<file path="config.mk">
export PLATFORM = ihp-sg13g2
export DESIGN_NAME = obstacle_collision
export DESIGN_NICKNAME = d
export VERILOG_FILES = /design/src/rtl/obstacle_collision.sv
export SDC_FILE = /design/constraint.sdc
export NUM_CORES = 1
export LEC_CHECK = 0
export BUFFER_PORTS_ARGS = -buffer_cell sg13g2_buf_1
export CAP_MARGIN = 20
export CORE_ASPECT_RATIO = 0.8
export CORE_UTILIZATION = 57
export DETAILED_ROUTE_END_ITERATION = 8
export PLACE_DENSITY = 0.87
export SYNTH_ARGS = -nofsm -noshare
export SYNTH_HDL_FRONTEND = slang
export SYNTH_SLANG_ARGS = --single-unit
</file>
<file path="constraint.sdc">
create_clock -name clk -period 4.41 [get_ports clk]
set_clock_uncertainty 0.15 [all_clocks]
set_input_delay 0.882 -clock clk [delete_from_list [all_inputs] [get_ports clk]]
set_output_delay 0.882 -clock clk [all_outputs]
set_load 0.1 [all_outputs]
</file>
<file path="src/rtl/obstacle_collision.sv">
// Dino-game obstacle collision detector, run/over control FSM and obstacle score counter.
// Optional macro SCORE_BCD_EN: score counts in 4 BCD digits (saturates at 9999) instead of binary (65535).
`timescale 1ns/1ps
module obstacle_collision #(
  parameter int CONV       = 0,
  parameter int DINO_X     = 40,
  parameter int DINO_W     = 16,
  parameter int DINO_H     = 20,
  parameter int HIT_FRAMES = 2
) (
  input  logic            clk,
  input  logic            rst,
  input  logic            frame_tick,
  input  logic            start,
  input  logic [9:CONV]   obstacle1_pos,
  input  logic [9:CONV]   obstacle2_pos,
  input  logic [2:0]      obstacle1_type,
  input  logic [2:0]      obstacle2_type,
  input  logic [5:0]      dino_y,
  output logic            game_over,
  output logic            hit_pulse,
  output logic            running,
  output logic [15:0]     score
);

  localparam logic [1:0] S_IDLE    = 2'd0;
  localparam logic [1:0] S_RUN     = 2'd1;
  localparam logic [1:0] S_CONFIRM = 2'd2;
  localparam logic [1:0] S_OVER    = 2'd3;

  localparam logic [10:0] DX_LO = 11'(DINO_X);
  localparam logic [10:0] DX_HI = 11'(DINO_X + DINO_W);
  localparam logic [10:0] DH    = 11'(DINO_H);
  localparam logic [3:0]  HIT_N = 4'(HIT_FRAMES);

  logic [1:0]  state, state_nxt;
  logic [3:0]  cnt, cnt_nxt;
  logic        clr_score;
  logic        hit_p0;
  logic        act1_p1, act2_p1;
  logic        clr1_p0, clr2_p0;
  logic [1:0]  n_clear_p0;

  function automatic logic obs_hit(input logic [9:CONV] pos, input logic [2:0] typ,
                                   input logic [5:0] y);
    logic [10:0] px, w, y_ext;
    logic        h_ov, v_ov;
    px    = 11'(pos) << CONV;
    w     = (typ[2:1] == 2'b11) ? 11'd16 : (typ[2] ? 11'd12 : 11'd8);
    y_ext = 11'(y);
    h_ov  = (pos != '0) && (px < DX_HI) && ((px + w) > DX_LO);
    if (typ[2:1] == 2'b11)
      v_ov = (y_ext < 11'd28) && ((y_ext + DH) > 11'd16);
    else
      v_ov = y_ext < (typ[2] ? 11'd24 : 11'd16);
    return h_ov && v_ov;
  endfunction

`ifdef SCORE_BCD_EN
  function automatic logic [15:0] bcd_inc(input logic [15:0] s);
    logic [15:0] r;
    logic        carry;
    r     = s;
    carry = 1'b1;
    if (s != 16'h9999) begin
      for (int i = 0; i < 4; i++) begin
        if (carry) begin
          if (r[i*4 +: 4] == 4'd9) begin
            r[i*4 +: 4] = 4'd0;
          end else begin
            r[i*4 +: 4] = r[i*4 +: 4] + 4'd1;
            carry       = 1'b0;
          end
        end
      end
    end
    return r;
  endfunction

  function automatic logic [15:0] score_add(input logic [15:0] s, input logic [1:0] n);
    logic [15:0] r;
    r = s;
    if (n != 2'd0) r = bcd_inc(r);
    if (n == 2'd2) r = bcd_inc(r);
    return r;
  endfunction
`else
  function automatic logic [15:0] score_add(input logic [15:0] s, input logic [1:0] n);
    logic [16:0] sum;
    sum = {1'b0, s} + 17'(n);
    return sum[16] ? 16'hFFFF : sum[15:0];
  endfunction
`endif

  // Stage p0: combinational hit and clear detection from current inputs
  assign hit_p0     = obs_hit(obstacle1_pos, obstacle1_type, dino_y) ||
                      obs_hit(obstacle2_pos, obstacle2_type, dino_y);
  assign clr1_p0    = act1_p1 && (obstacle1_pos == '0);
  assign clr2_p0    = act2_p1 && (obstacle2_pos == '0);
  assign n_clear_p0 = {1'b0, clr1_p0} + {1'b0, clr2_p0};

  always_comb begin
    state_nxt = state;
    cnt_nxt   = cnt;
    clr_score = 1'b0;
    case (state)
      S_IDLE, S_OVER: begin
        if (start) begin
          state_nxt = S_RUN;
          cnt_nxt   = 4'd0;
          clr_score = 1'b1;
        end
      end
      S_RUN: begin
        if (frame_tick && hit_p0) begin
          cnt_nxt   = 4'd1;
          state_nxt = (HIT_N == 4'd1) ? S_OVER : S_CONFIRM;
        end
      end
      S_CONFIRM: begin
        if (frame_tick) begin
          if (hit_p0) begin
            cnt_nxt = cnt + 4'd1;
            if ((cnt + 4'd1) == HIT_N) state_nxt = S_OVER;
          end else begin
            cnt_nxt   = 4'd0;
            state_nxt = S_RUN;
          end
        end
      end
      default: state_nxt = S_IDLE;
    endcase
  end

  // Stage p1: registered state, outputs, obstacle activity flags and score
  always_ff @(posedge clk or posedge rst) begin
    if (rst) begin
      state     <= S_IDLE;
      cnt       <= 4'd0;
      game_over <= 1'b0;
      hit_pulse <= 1'b0;
      running   <= 1'b0;
      act1_p1   <= 1'b0;
      act2_p1   <= 1'b0;
      score     <= 16'd0;
    end else begin
      state     <= state_nxt;
      cnt       <= cnt_nxt;
      game_over <= (state_nxt == S_OVER);
      hit_pulse <= (state_nxt == S_OVER) && (state != S_OVER);
      running   <= (state_nxt == S_RUN) || (state_nxt == S_CONFIRM);
      act1_p1   <= (obstacle1_pos != '0);
      act2_p1   <= (obstacle2_pos != '0);
      // Clears on the edge that enters OVER still score
      if (clr_score)
        score <= 16'd0;
      else if ((state == S_RUN) || (state == S_CONFIRM))
        score <= score_add(score, n_clear_p0);
    end
  end

endmodule

</file>
After elaboration in Yosys (flattened, before gate mapping)
Index checks and enable logic that the tools add are counted.
- memories kept: 0
- flip-flop bits (word level): 27
- ROM bits: 0
- memory bits (writable): 0
- output and inout port bits: 19
- latch bits: 0
- equality and inequality tests: 13
- add/subtract/negate cells: 6
- bitwise operators: 0
- shifts and indexed selects: 0
- multipliers: 0
- mux-type cells: 24
- order comparisons: 8
- reduce and logical (&&, ||, !) cells: 22
- div/mod/pow operators: 0
- operators by type and width (kind ; number):
    16-bit 2-to-1 mux ; 3
    4-bit 2-to-1 mux ; 6
    10-bit by 5-bit adder with 11-bit output ; 2
    11-bit by 6-bit > comparator with 1-bit output, second input constant ; 2
    10-bit logical NOT ; 2
    10-bit by 6-bit less-than comparator with 1-bit output, second input constant ; 2
    10-bit nonzero test ; 2
    16-bit by 2-bit adder with 17-bit output ; 1
    2-bit equality test, second input constant ; 6
    6-bit by 5-bit less-than comparator with 1-bit output ; 2
    4-bit one-hot mux with 3 select lines ; 1
    1-bit logical AND ; 11
    2-bit 2-to-1 mux ; 5
    5-bit 2-to-1 mux ; 2
    2-bit != test, second input constant ; 4
    6-bit by 5-bit adder with 7-bit output, second input constant ; 1
    7-bit by 5-bit > comparator with 1-bit output, second input constant ; 1
    6-bit by 5-bit less-than comparator with 1-bit output, second input constant ; 1
    3-bit 2-to-1 mux ; 2
    2-bit one-hot mux with 3 select lines ; 1
    4-bit by 1-bit adder with 4-bit output, second input constant ; 1
    2-bit by 1-bit equality test with 1-bit output, second input constant ; 2
    4-bit by 2-bit equality test with 1-bit output, second input constant ; 1
    1-bit 2-to-1 mux ; 4
    other kinds (6) ; 8

Logic depth before layout (Yosys ltp)
Gate-level depths: netlist of the first run.
- depth in word-level cells: 12
- gate-level depth with buffers: 8
- gate-level depth less buffers: 7

Worst setup path after synthesis of the first run
Ideal clock, no wire load.
- kind: input to register
- from: input port obstacle1_pos[6] (netlist bit)
- to: register score[3]
- arrival time: 1.902 ns
- path slack: 2.210 ns
- buffers on the path: 1
- stages: 8
- path through: nor4_2 nand4_1 a21o_1 a21oi_2 buf_8 nand3_1 nor2b_1 a221oi_1
- word-level cells in the longest chain between the ends: 7
- RTL lines (element ; line ; source):
    start: declaration ; 15 ; input logic [9:CONV] obstacle1_pos,
    10-bit logical NOT ; 98 ; assign clr1_p0 = act1_p1 && (obstacle1_pos == '0);
    1-bit logical AND ; 98 ;
    1-bit by 1-bit adder with 2-bit output ; 100 ; assign n_clear_p0 = {1'b0, clr1_p0} + {1'b0, clr2_p0};
    16-bit by 2-bit adder with 17-bit output ; 90 ; sum = {1'b0, s} + 17'(n);
    16-bit 2-to-1 mux ; 91 ; return sum[16] ? 16'hFFFF : sum[15:0];
    16-bit 2-to-1 mux ; 157 ; else if ((state == S_RUN) || (state == S_CONFIRM))
    16-bit 2-to-1 mux ; 155 ; if (clr_score)
    end signal: assignment ; 158 ; score <= score_add(score, n_clear_p0);
    end: declaration ; 23 ; output logic [15:0] score
No other way between the ends. The select of a mux whose other input is x is not followed.
A chain may end at the register's enable or synchronous reset.

Worst setup path after layout of the first run
- from: input port obstacle1_pos[5] (netlist bit)
- to: register score[11]
The elaborated chain is that of the path after synthesis.

==> results.cfg, run 1 <==
[yosys]
synth.top_cell.area_share = 0.442
synth_most_common_cell = dfrbpq_1
yosys.area_share.simple = 0.322
syn_nets = 229
synthCells = 193
synth_ff_type = dfrbpq_1
netlist_top_cells_count = 27 x dfrbpq_1, 18 x a21oi_1, 17 x nand2_1
synth.distinct_cells = 28
ys_ff_latch = 27
yosys.area_share.xor_xnor = 0.00970
yosysSeqAreaShare = 0.442
yosysWarnings = 1
synth_area_sq_um = 2990
synthMuxAreaShare = 0.0182
synth_compound_area_frac = 0.165
synth_area_leaders = dfrbpq_1 44%, a21oi_1 5.5%, nand2_1 4.1%
synth_comb_area_leader = simple AND/OR/NAND/NOR gates
yosysTopAreaCell = dfrbpq_1
postSynthAreaPerCell_sq_um = 15.5

[floorplanning]
dieHeight_um = 99.8
die_width_um = 116
core_sq_um = 4880
core.rowCount = 16
taps = 0
start_util = 0.614
dieArea_sq_um = 11600
io_pins = 55

[sta]
min_period_over_period = 0.535
drv_fanout = 0
finalHoldViolCount = 0
fin_crit_ps = 2360
rsz0062_at_grt = false
relSlewSlack = 0.828
tightest_slew_ps = 432
final.setup.tns_ps = 0
slew_violations = 0
setup-violations-final = 0
max_freq_mhz = 424

[routing]
vias_per_cell = 6.25
dr.first_iter.drc_count = 108
firstDrtPassIters = 4
vias = 1582
totalWireLength_um = 5740
drc = 0
wl_per_cell_um = 22.7
wl_metal4_um = 126
drt-metal2-wl_um = 3230
wl_metal3_um = 2390
ant_nets = 0

[clocking]
h-tree-depth = 2
cts_root_buffer = buf_4
hold_buffers = 0
cts_buffer_depth = 2
cts_resized = 0
clk_pin_slew_ps = 50
cts_buffers = 5
clock-sinks = 27
cts_tree = done
clock_latency_ps = 190
cts_setup_buffers = 0

[final_layout]
drive_gt1_frac = 0.0435
nFillCells = 257
final_nets = 290
ff_latch_area_sq_um = 1320
n_antenna_cell = 0
stdcell_area_sq_um = 3430
multiInputGateArea_sq_um = 1540
syn2layout_area_growth_pct = 14.5

[global_route]
grt_pass1_vias = 1556
antenna_found_initial = 0
grt_usage = 0.0717
overflow = 0
grt_start_max_net_pins = 9
grt_pass1_wl_um = 9350

[place]
place_congestion = 0.540
dpl.hpwl_um = 4630
place_area_sq_um = 3350
port_buffers = 50

[power_and_ir_drop]
powerDensity_nw_per_um2 = 145
peakVddDrop_v = 0.000868
leakagePower_nw = 101

[setup_path]
crit_arrival_ps = 2290
cp_max_fo = 8
end_kind = flip-flop
worst_setup_path_start_kind = input port
crit_type = in2reg
ff2ff_path_depth = 7
critPathRequiredTime_ps = 4340

[status]
status = finished, final reports clean

[hold_path]
hold_path_depth = 2
hp-class = reg2reg

[job]
drv_cap = 0
-- worst max-delay path, stage by stage --
cell	delay (ps)
buf_1	90
nor4_2	180
nand4_1	280
a21o_1	180
a21oi_2	130
buf_1	180
nand3_1	130
mux2_1	160
and2_1	80
-- path summary, 6_finish.rpt --
path                             end  slack, ps        startpoint
max                        score[11]       2050  obstacle1_pos[5]
min                        score[12]        170         score[12]
max reg2reg                score[11]       2850          score[1]
min reg2reg                score[12]        170         score[12]
max in group asynchronous     cnt[3]       2630               rst
min in group asynchronous  score[13]        840               rst
-- power by group --
part / internal (mW) / switching (mW) / total, mW
sequential: 0.340 / 0.00791 / 0.348
combinational: 0.0176 / 0.0390 / 0.0566
clock: 0.0426 / 0.0503 / 0.0930
-- kinds of logic (layout without fill, tap and decap cells) --
kind of cell | Yosys count | in the layout
AO/OA/AOI/OAI | 47 | 47
flip-flops | 27 | 27
buffers and inverters | 16 | 76
AND/OR/NAND/NOR | 98 | 98
multiplexers | 3 | 3
XOR/XNOR | 2 | 2
-- routing by layer --
layer	vias up	GRT usage	part of all wire
Metal1	844	-	-
Metal2	699	0.199	0.56
Metal3	39	0.104	0.42
Metal4	0	0	0.022
Metal5	-	0	0
-- metrics by stage --
stage | instances | utilization | hold WS (ps) | power, mW | setup WS, ps
after global routing | 253 | 0.703 | 183 | 0.514 | 1900
after detailed placement | 247 | 0.687 | 150 | 0.409 | 1870
final | 253 | 0.703 | 167 | 0.497 | 2050
after floorplan | 193 | - | 150 | 0.389 | 2210
after CTS | 253 | 0.703 | 164 | 0.500 | 2050
after global placement | 247 | 0.687 | 138 | 0.407 | 1880
-- layout make-up --
type,count,area share
multi-input combinational,150,0.449
sequential,27,0.386
timing repair buffer,59,0.125
clock buffer,5,0.0212
inverter,11,0.0175
clock inverter,1,0.00159
-- state kept, by name, indices dropped and copies added, names as in the netlist --
| signal | count |
|---|---|
| act1_p1 | 1 |
| act2_p1 | 1 |
| cnt | 4 |
| game_over | 1 |
| hit_pulse | 1 |
| running | 1 |
| score | 16 |
| state | 2 |
-- cells in the final DEF, fill, tap and decap left out --
cell      count
a21o_1        5
a21oi_1      18
a21oi_2       1
a221oi_1      7
a22oi_1       3
and2_1        7
and3_1        5
and4_1        4
buf_1        59
buf_4         5
dfrbpq_1     27
inv_1        12
mux2_1        3
nand2_1      17
nand2b_1     11
nand3_1      12
nand3b_1      5
nand4_1       6
nor2_1       13
nor2_2        1
nor2b_1       4
nor3_1        4
nor4_1        4
nor4_2        4
o21ai_1      13
or2_1         1
xnor2_1       2
No activity file was read; power rests on OpenSTA's default activity.
==> run 2: changes to the inputs <==
--- a/config.mk
+++ b/config.mk
@@ -5,12 +5,13 @@
 export SDC_FILE = /design/constraint.sdc
 export NUM_CORES = 1
 export LEC_CHECK = 0
+export ABC_AREA = 1
 export BUFFER_PORTS_ARGS = -buffer_cell sg13g2_buf_1
 export CAP_MARGIN = 20
 export CORE_ASPECT_RATIO = 0.8
-export CORE_UTILIZATION = 57
+export CORE_UTILIZATION = 48
 export DETAILED_ROUTE_END_ITERATION = 8
-export PLACE_DENSITY = 0.87
+export PLACE_DENSITY = 0.77
 export SYNTH_ARGS = -nofsm -noshare
 export SYNTH_HDL_FRONTEND = slang
 export SYNTH_SLANG_ARGS = --single-unit
==> constraint.sdc (replaced) <==
create_clock -name clk -period 1.9 [get_ports clk]
set_clock_uncertainty 0.15 [all_clocks]
set_input_delay 0.38 -clock clk [delete_from_list [all_inputs] [get_ports clk]]
set_output_delay 0.38 -clock clk [all_outputs]
set_load 0.1 [all_outputs]
==> run 2 against run 1 <==
Net effect:
- the run now ends with setup timing unresolved
- largest power group unchanged
- global-route usage is 0.47 points lower
- critical path depth is 8 higher
- sequential share of layout area shrank 6.9 points
- first-iteration DRC count down 29%
- sequential power grew 130%
- setup slack lost 2400 ps
- synthesized cell count increased by 27%
- worst hold slack got worse by 7.8 ps
- register-to-register slack got worse by 3000 ps
- critical path type unchanged
- area after synthesis rose by 6.8%
- sequential cell count stayed put
- power grew to 2.6 times the previous value
==> results.cfg, run 2 <==
[routing]
ant_nets = 0
vias = 1862
drt-metal2-wl_um = 3900
wl_metal3_um = 2620
firstDrtPassIters = 4
wl_metal4_um = 231
drc = 0
dr.first_iter.drc_count = 77
vias_per_cell = 5.34
wl_per_cell_um = 19.5
totalWireLength_um = 6800

[floorplanning]
core.rowCount = 18
dieArea_sq_um = 13600
start_util = 0.518
taps = 0
dieHeight_um = 108
die_width_um = 126
io_pins = 55
core_sq_um = 6170

[global_route]
grt_pass1_wl_um = 10200
grt_usage = 0.0670
antenna_found_initial = 0
grt_pass1_vias = 1782
grt_start_max_net_pins = 9
overflow = 0

[place]
port_buffers = 50
place_area_sq_um = 3790
place_congestion = 0.488
dpl.hpwl_um = 5170

[yosys]
yosysWarnings = 1
ys_ff_latch = 27
yosysTopAreaCell = dfrbpq_1
postSynthAreaPerCell_sq_um = 13.0
synthCells = 246
synth_most_common_cell = nand2_1
synth.top_cell.area_share = 0.414
synth.distinct_cells = 28
syn_nets = 282
synth_area_leaders = dfrbpq_1 41%, nand2_1 17%, inv_1 5.4%
synth_area_sq_um = 3200
netlist_top_cells_count = 76 x nand2_1, 32 x inv_1, 27 x dfrbpq_1
synth_ff_type = dfrbpq_1
yosysSeqAreaShare = 0.414

[clocking]
h-tree-depth = 2
clock-sinks = 27
cts_buffers = 5
clk_pin_slew_ps = 40
cts_tree = done
cts_buffer_depth = 2
clock_latency_ps = 200
cts_root_buffer = buf_4

[final_layout]
reg_top3 = score x16, cnt x4, state x2
stdcell_area_sq_um = 4170
largest-register = score
final_nets = 386
multiInputGateArea_sq_um = 1750
largest_reg_flops = 16
final_cell_mix = 91 x buf_1, 48 x nand2_1, 35 x nand2_2
drive_gt1_frac = 0.198
n_antenna_cell = 0
syn2layout_area_growth_pct = 30.6
nFillCells = 331
layout_commonest_cell = buf_1
ff_latch_area_sq_um = 1320

[sta]
layout_setup_ws_ps = -379
slew_violations = 0
min_period_over_period = 1.20
final.setup.tns_ps = -5680
finalHoldViolCount = 0
fin_crit_ps = 2280
max_freq_mhz = 439
tightest_slew_ps = 437
relSlewSlack = 0.826
drv_fanout = 0
setup-violations-final = 16
rsz0062_at_grt = true

[status]
status = finished with violations
violations = setup timing

[hold_path]
hp-class = reg2reg

[setup_path]
critPathSlowestCell = nand4_1
end_kind = flip-flop
crit_arrival_ps = 2200
critPathRequiredTime_ps = 1830
cp_cell_sequence = buf_2 -> nor2_2 -> nor2b_2 -> nand3_1 -> nor2_2 -> a21oi_2 -> nor3_2 -> nand4_1 -> nor3_2 -> nand4_1 -> nor3_2 -> nand4_1 -> buf_2 -> buf_8 -> nand2_2 -> nand2_2 -> nand2_2
cp_max_fo = 4
crit_type = in2reg
worst_setup_path_start_kind = input port
slowest_delay_ps = 200

[power_and_ir_drop]
powerDensity_nw_per_um2 = 310
leakagePower_nw = 146
peakVddDrop_v = 0.00529
power.total_mw = 1.29

[job]
drv_cap = 0
run 2: kinds of logic (layout without fill, tap and decap cells):
group | Yosys count | after routing | share of synthesized area
and+or+nand+nor | 142 | 142 | 0.377
xor gates and xnor gates | 10 | 10 | 0.0454
DFF | 27 | 27 | 0.414
AOI/OAI and AO/OA | 29 | 29 | 0.0862
buffers and inverters | 38 | 141 | 0.0778
run 2: metal layers:
| metal | GRT usage | part of all wire |
|---|---|---|
| Metal5 | 0 | 0.0087 |
| Metal4 | 0 | 0.034 |
| Metal3 | 0.105 | 0.38 |
| Metal2 | 0.173 | 0.57 |
run 2: final cells by class:
cell class | instances | share of cell area
Inverter | 35 | 0.0504
Multi-Input combinational cell | 181 | 0.419
Timing Repair Buffer | 100 | 0.195
Clock inverter | 1 | 0.00130
Clock buffer | 5 | 0.0174
Sequential cell | 27 | 0.317
run 2: what timing repair did:
item,4_1_cts,5_1_grt
gates cloned,0,0
endpoints found under the setup margin,16,18
setup buffers,11,4
pin swaps,1,7
hold buffers,0,0
resized for setup,10,33
run 2: where the power goes:
part           internal [mW]  switching, mW  total (mW)
Sequential             0.800         0.0142       0.814
Clock                 0.0990          0.118       0.217
Combinational         0.0686          0.195       0.264
run 2: stage by stage:
step / setup slack [ps] / hold slack, ps / cells / util
after floorplan: -561 / 145 / 246 / -
after global placement: -302 / 145 / 328 / 0.613
after detailed placement: -389 / 147 / 328 / 0.613
after CTS: -145 / 161 / 345 / 0.646
after global routing: -484 / 180 / 349 / 0.676
final: -379 / 159 / 349 / 0.676
run 2: path summary, 6_finish.rpt:
check | startpoint | to | slack (ps) | cells after the start
max reg2reg | act1_p1 | score[13] | -120 | 14
min reg2reg | score[0] | score[0] | 160 | 2
min | score[0] | score[0] | 160 | 2
max in group asynchronous | rst | act1_p1 | 950 | 3
max | obstacle1_pos[4] | score[13] | -380 | 17
min in group asynchronous | rst | score[9] | 350 | 2
run 2: critical path, delay by kind of cell:
family	cells	cell delay, ps
AND/OR/NAND/NOR	13	1460
buffers and inverters	3	290
AO/OA/AOI/OAI	1	50
==> run 3: changes to the inputs <==
--- a/config.mk
+++ b/config.mk
@@ -9,9 +9,9 @@
 export BUFFER_PORTS_ARGS = -buffer_cell sg13g2_buf_1
 export CAP_MARGIN = 20
 export CORE_ASPECT_RATIO = 0.8
-export CORE_UTILIZATION = 48
+export CORE_UTILIZATION = 53
 export DETAILED_ROUTE_END_ITERATION = 8
-export PLACE_DENSITY = 0.77
+export PLACE_DENSITY = 0.81
 export SYNTH_ARGS = -nofsm -noshare
 export SYNTH_HDL_FRONTEND = slang
 export SYNTH_SLANG_ARGS = --single-unit
==> constraint.sdc (replaced) <==
create_clock -name clk -period 2.45 [get_ports clk]
set_clock_uncertainty 0.15 [all_clocks]
set_input_delay 0.49 -clock clk [delete_from_list [all_inputs] [get_ports clk]]
set_output_delay 0.49 -clock clk [all_outputs]
set_load 0.1 [all_outputs]
==> run 3 against run 2 <==
Net effect:
- the run now ends clean
- via count down 13%
- global-route usage down 0.62 points
- non-clock buffer count down 35
- worst hold slack about the same
- clock power shrank 25%
- final area fell by 11%
- critical path depth unchanged
- power fell by 25%
- sequential power decreased by 22%
- die area down 6.6%
- core utilization decreased by 4.5 points
- setup slack improved by 550 ps
==> results.cfg, run 3 (synthesized netlist as in run 2, its figures left out) <==
[sta]
slew_violations = 0
fin_crit_ps = 2270
setup-violations-final = 0
min_period_over_period = 0.928
relSlewSlack = 0.827
timing.hold.ws_ps = 159
drv_fanout = 0
tightest_slew_ps = 435
max_freq_mhz = 440
finalHoldViolCount = 0

[floorplanning]
dieArea_sq_um = 12700
dieHeight_um = 104
taps = 0
io_pins = 55
core_sq_um = 5880
die_width_um = 122
core.rowCount = 18
start_util = 0.544

[place]
place_area_sq_um = 3620
dpl.hpwl_um = 4640
place_congestion = 0.471
port_buffers = 50

[final_layout]
drive_gt1_frac = 0.0955
final_cell_mix = 76 x nand2_1, 63 x buf_1, 33 x inv_1
n_antenna_cell = 0
syn2layout_area_growth_pct = 16.1
largest_reg_flops = 16
largest-register = score
reg_top3 = score x16, cnt x4, state x2
layout_commonest_cell = nand2_1
stdcell_area_sq_um = 3710
final_util = 0.631
final_nets = 351

[routing]
ant_nets = 0
wl_metal4_um = 93
dr.max_layer_used = Metal4
drc = 0
vias = 1622
vias_per_cell = 5.17
wl_metal3_um = 2220
totalWireLength_um = 5620
firstDrtPassIters = 4
drt-metal2-wl_um = 3300
dr.first_iter.drc_count = 72
wl_per_cell_um = 17.9

[global_route]
antenna_found_initial = 0
grt_pass1_vias = 1586
grt_start_max_net_pins = 9
grt_usage = 0.0608
grt_pass1_wl_um = 8950
overflow = 0

[setup_path]
cp_max_fo = 7
end_kind = flip-flop
crit_arrival_ps = 2200
crit_type = in2reg
critPathRequiredTime_ps = 2370
worst_setup_path_start_kind = input port

[hold_path]
hp-class = reg2reg

[clocking]
cts_buffers = 5
h-tree-depth = 2
cts_tree = done
clock_latency_ps = 190
cts_buffer_depth = 2
clk_pin_slew_ps = 50
cts_root_buffer = buf_4
clock-sinks = 27

[power_and_ir_drop]
powerDensity_nw_per_um2 = 262
peakVddDrop_v = 0.00267
leakagePower_nw = 149
power.total_uw = 973

[job]
drv_cap = 0

[status]
status = finished, final reports clean
run 3: final timing paths:
kind	startpoint	endpoint	slack (ps)	cells after the start
max	obstacle1_pos[1]	score[1]	180	17
min	score[0]	score[0]	160	2
max reg2reg	act1_p1	score[1]	590	13
min reg2reg	score[0]	score[0]	160	2
max in group asynchronous	rst	cnt[2]	1360	3
min in group asynchronous	rst	score[8]	510	2
run 3: layout make-up:
class	instances	area [sq um]
Clock buffer	5	72.6
Clock inverter	1	5.44
Fill cell	328	2170
Inverter	35	210
Multi-Input combinational cell	181	1630
Sequential cell	27	1320
Timing Repair Buffer	65	475
run 3: timing repair:
action / in CTS / in global routing
hold buffers: 0 / 0
setup buffers: 0 / 2
setup endpoints to repair: 0 / 16
gates resized for setup: 0 / 2
run 3: power by group:
part           total [mW]  internal, mW  switching (mW)
Sequential          0.632         0.621          0.0109
Clock               0.163        0.0766          0.0865
Combinational       0.178        0.0441           0.134
Total               0.973         0.742           0.231
run 3: worst max-delay path, stage by stage:
cell     delay [ps]
buf_1           100
inv_8            30
nand2_2          60
nor2_2           90
nand3_1         140
nand2_1          80
a21oi_2          90
nor3_2          120
nand4_1         160
nor3_2          120
nand4_1         160
nor3_2          110
nand4_1         130
buf_2           150
nand2_1          40
nand2_1          60
nand2_1          50
run 3: routing by layer:
layer,up-vias,track usage
Metal4,0,0
Metal1,929,-
Metal3,26,0.0911
Metal2,667,0.160
Metal5,-,0
run 3: metrics by stage:
stage          setup WS, ps  cells  setup TNS, ps
6_report                176    314              0
4_1_cts                 148    312              0
2_1_floorplan          -121    246          -1140
3_3_place_gp           34.3    306              0
3_5_place_dp          -48.1    306           -497
5_1_grt               -11.4    314          -14.9
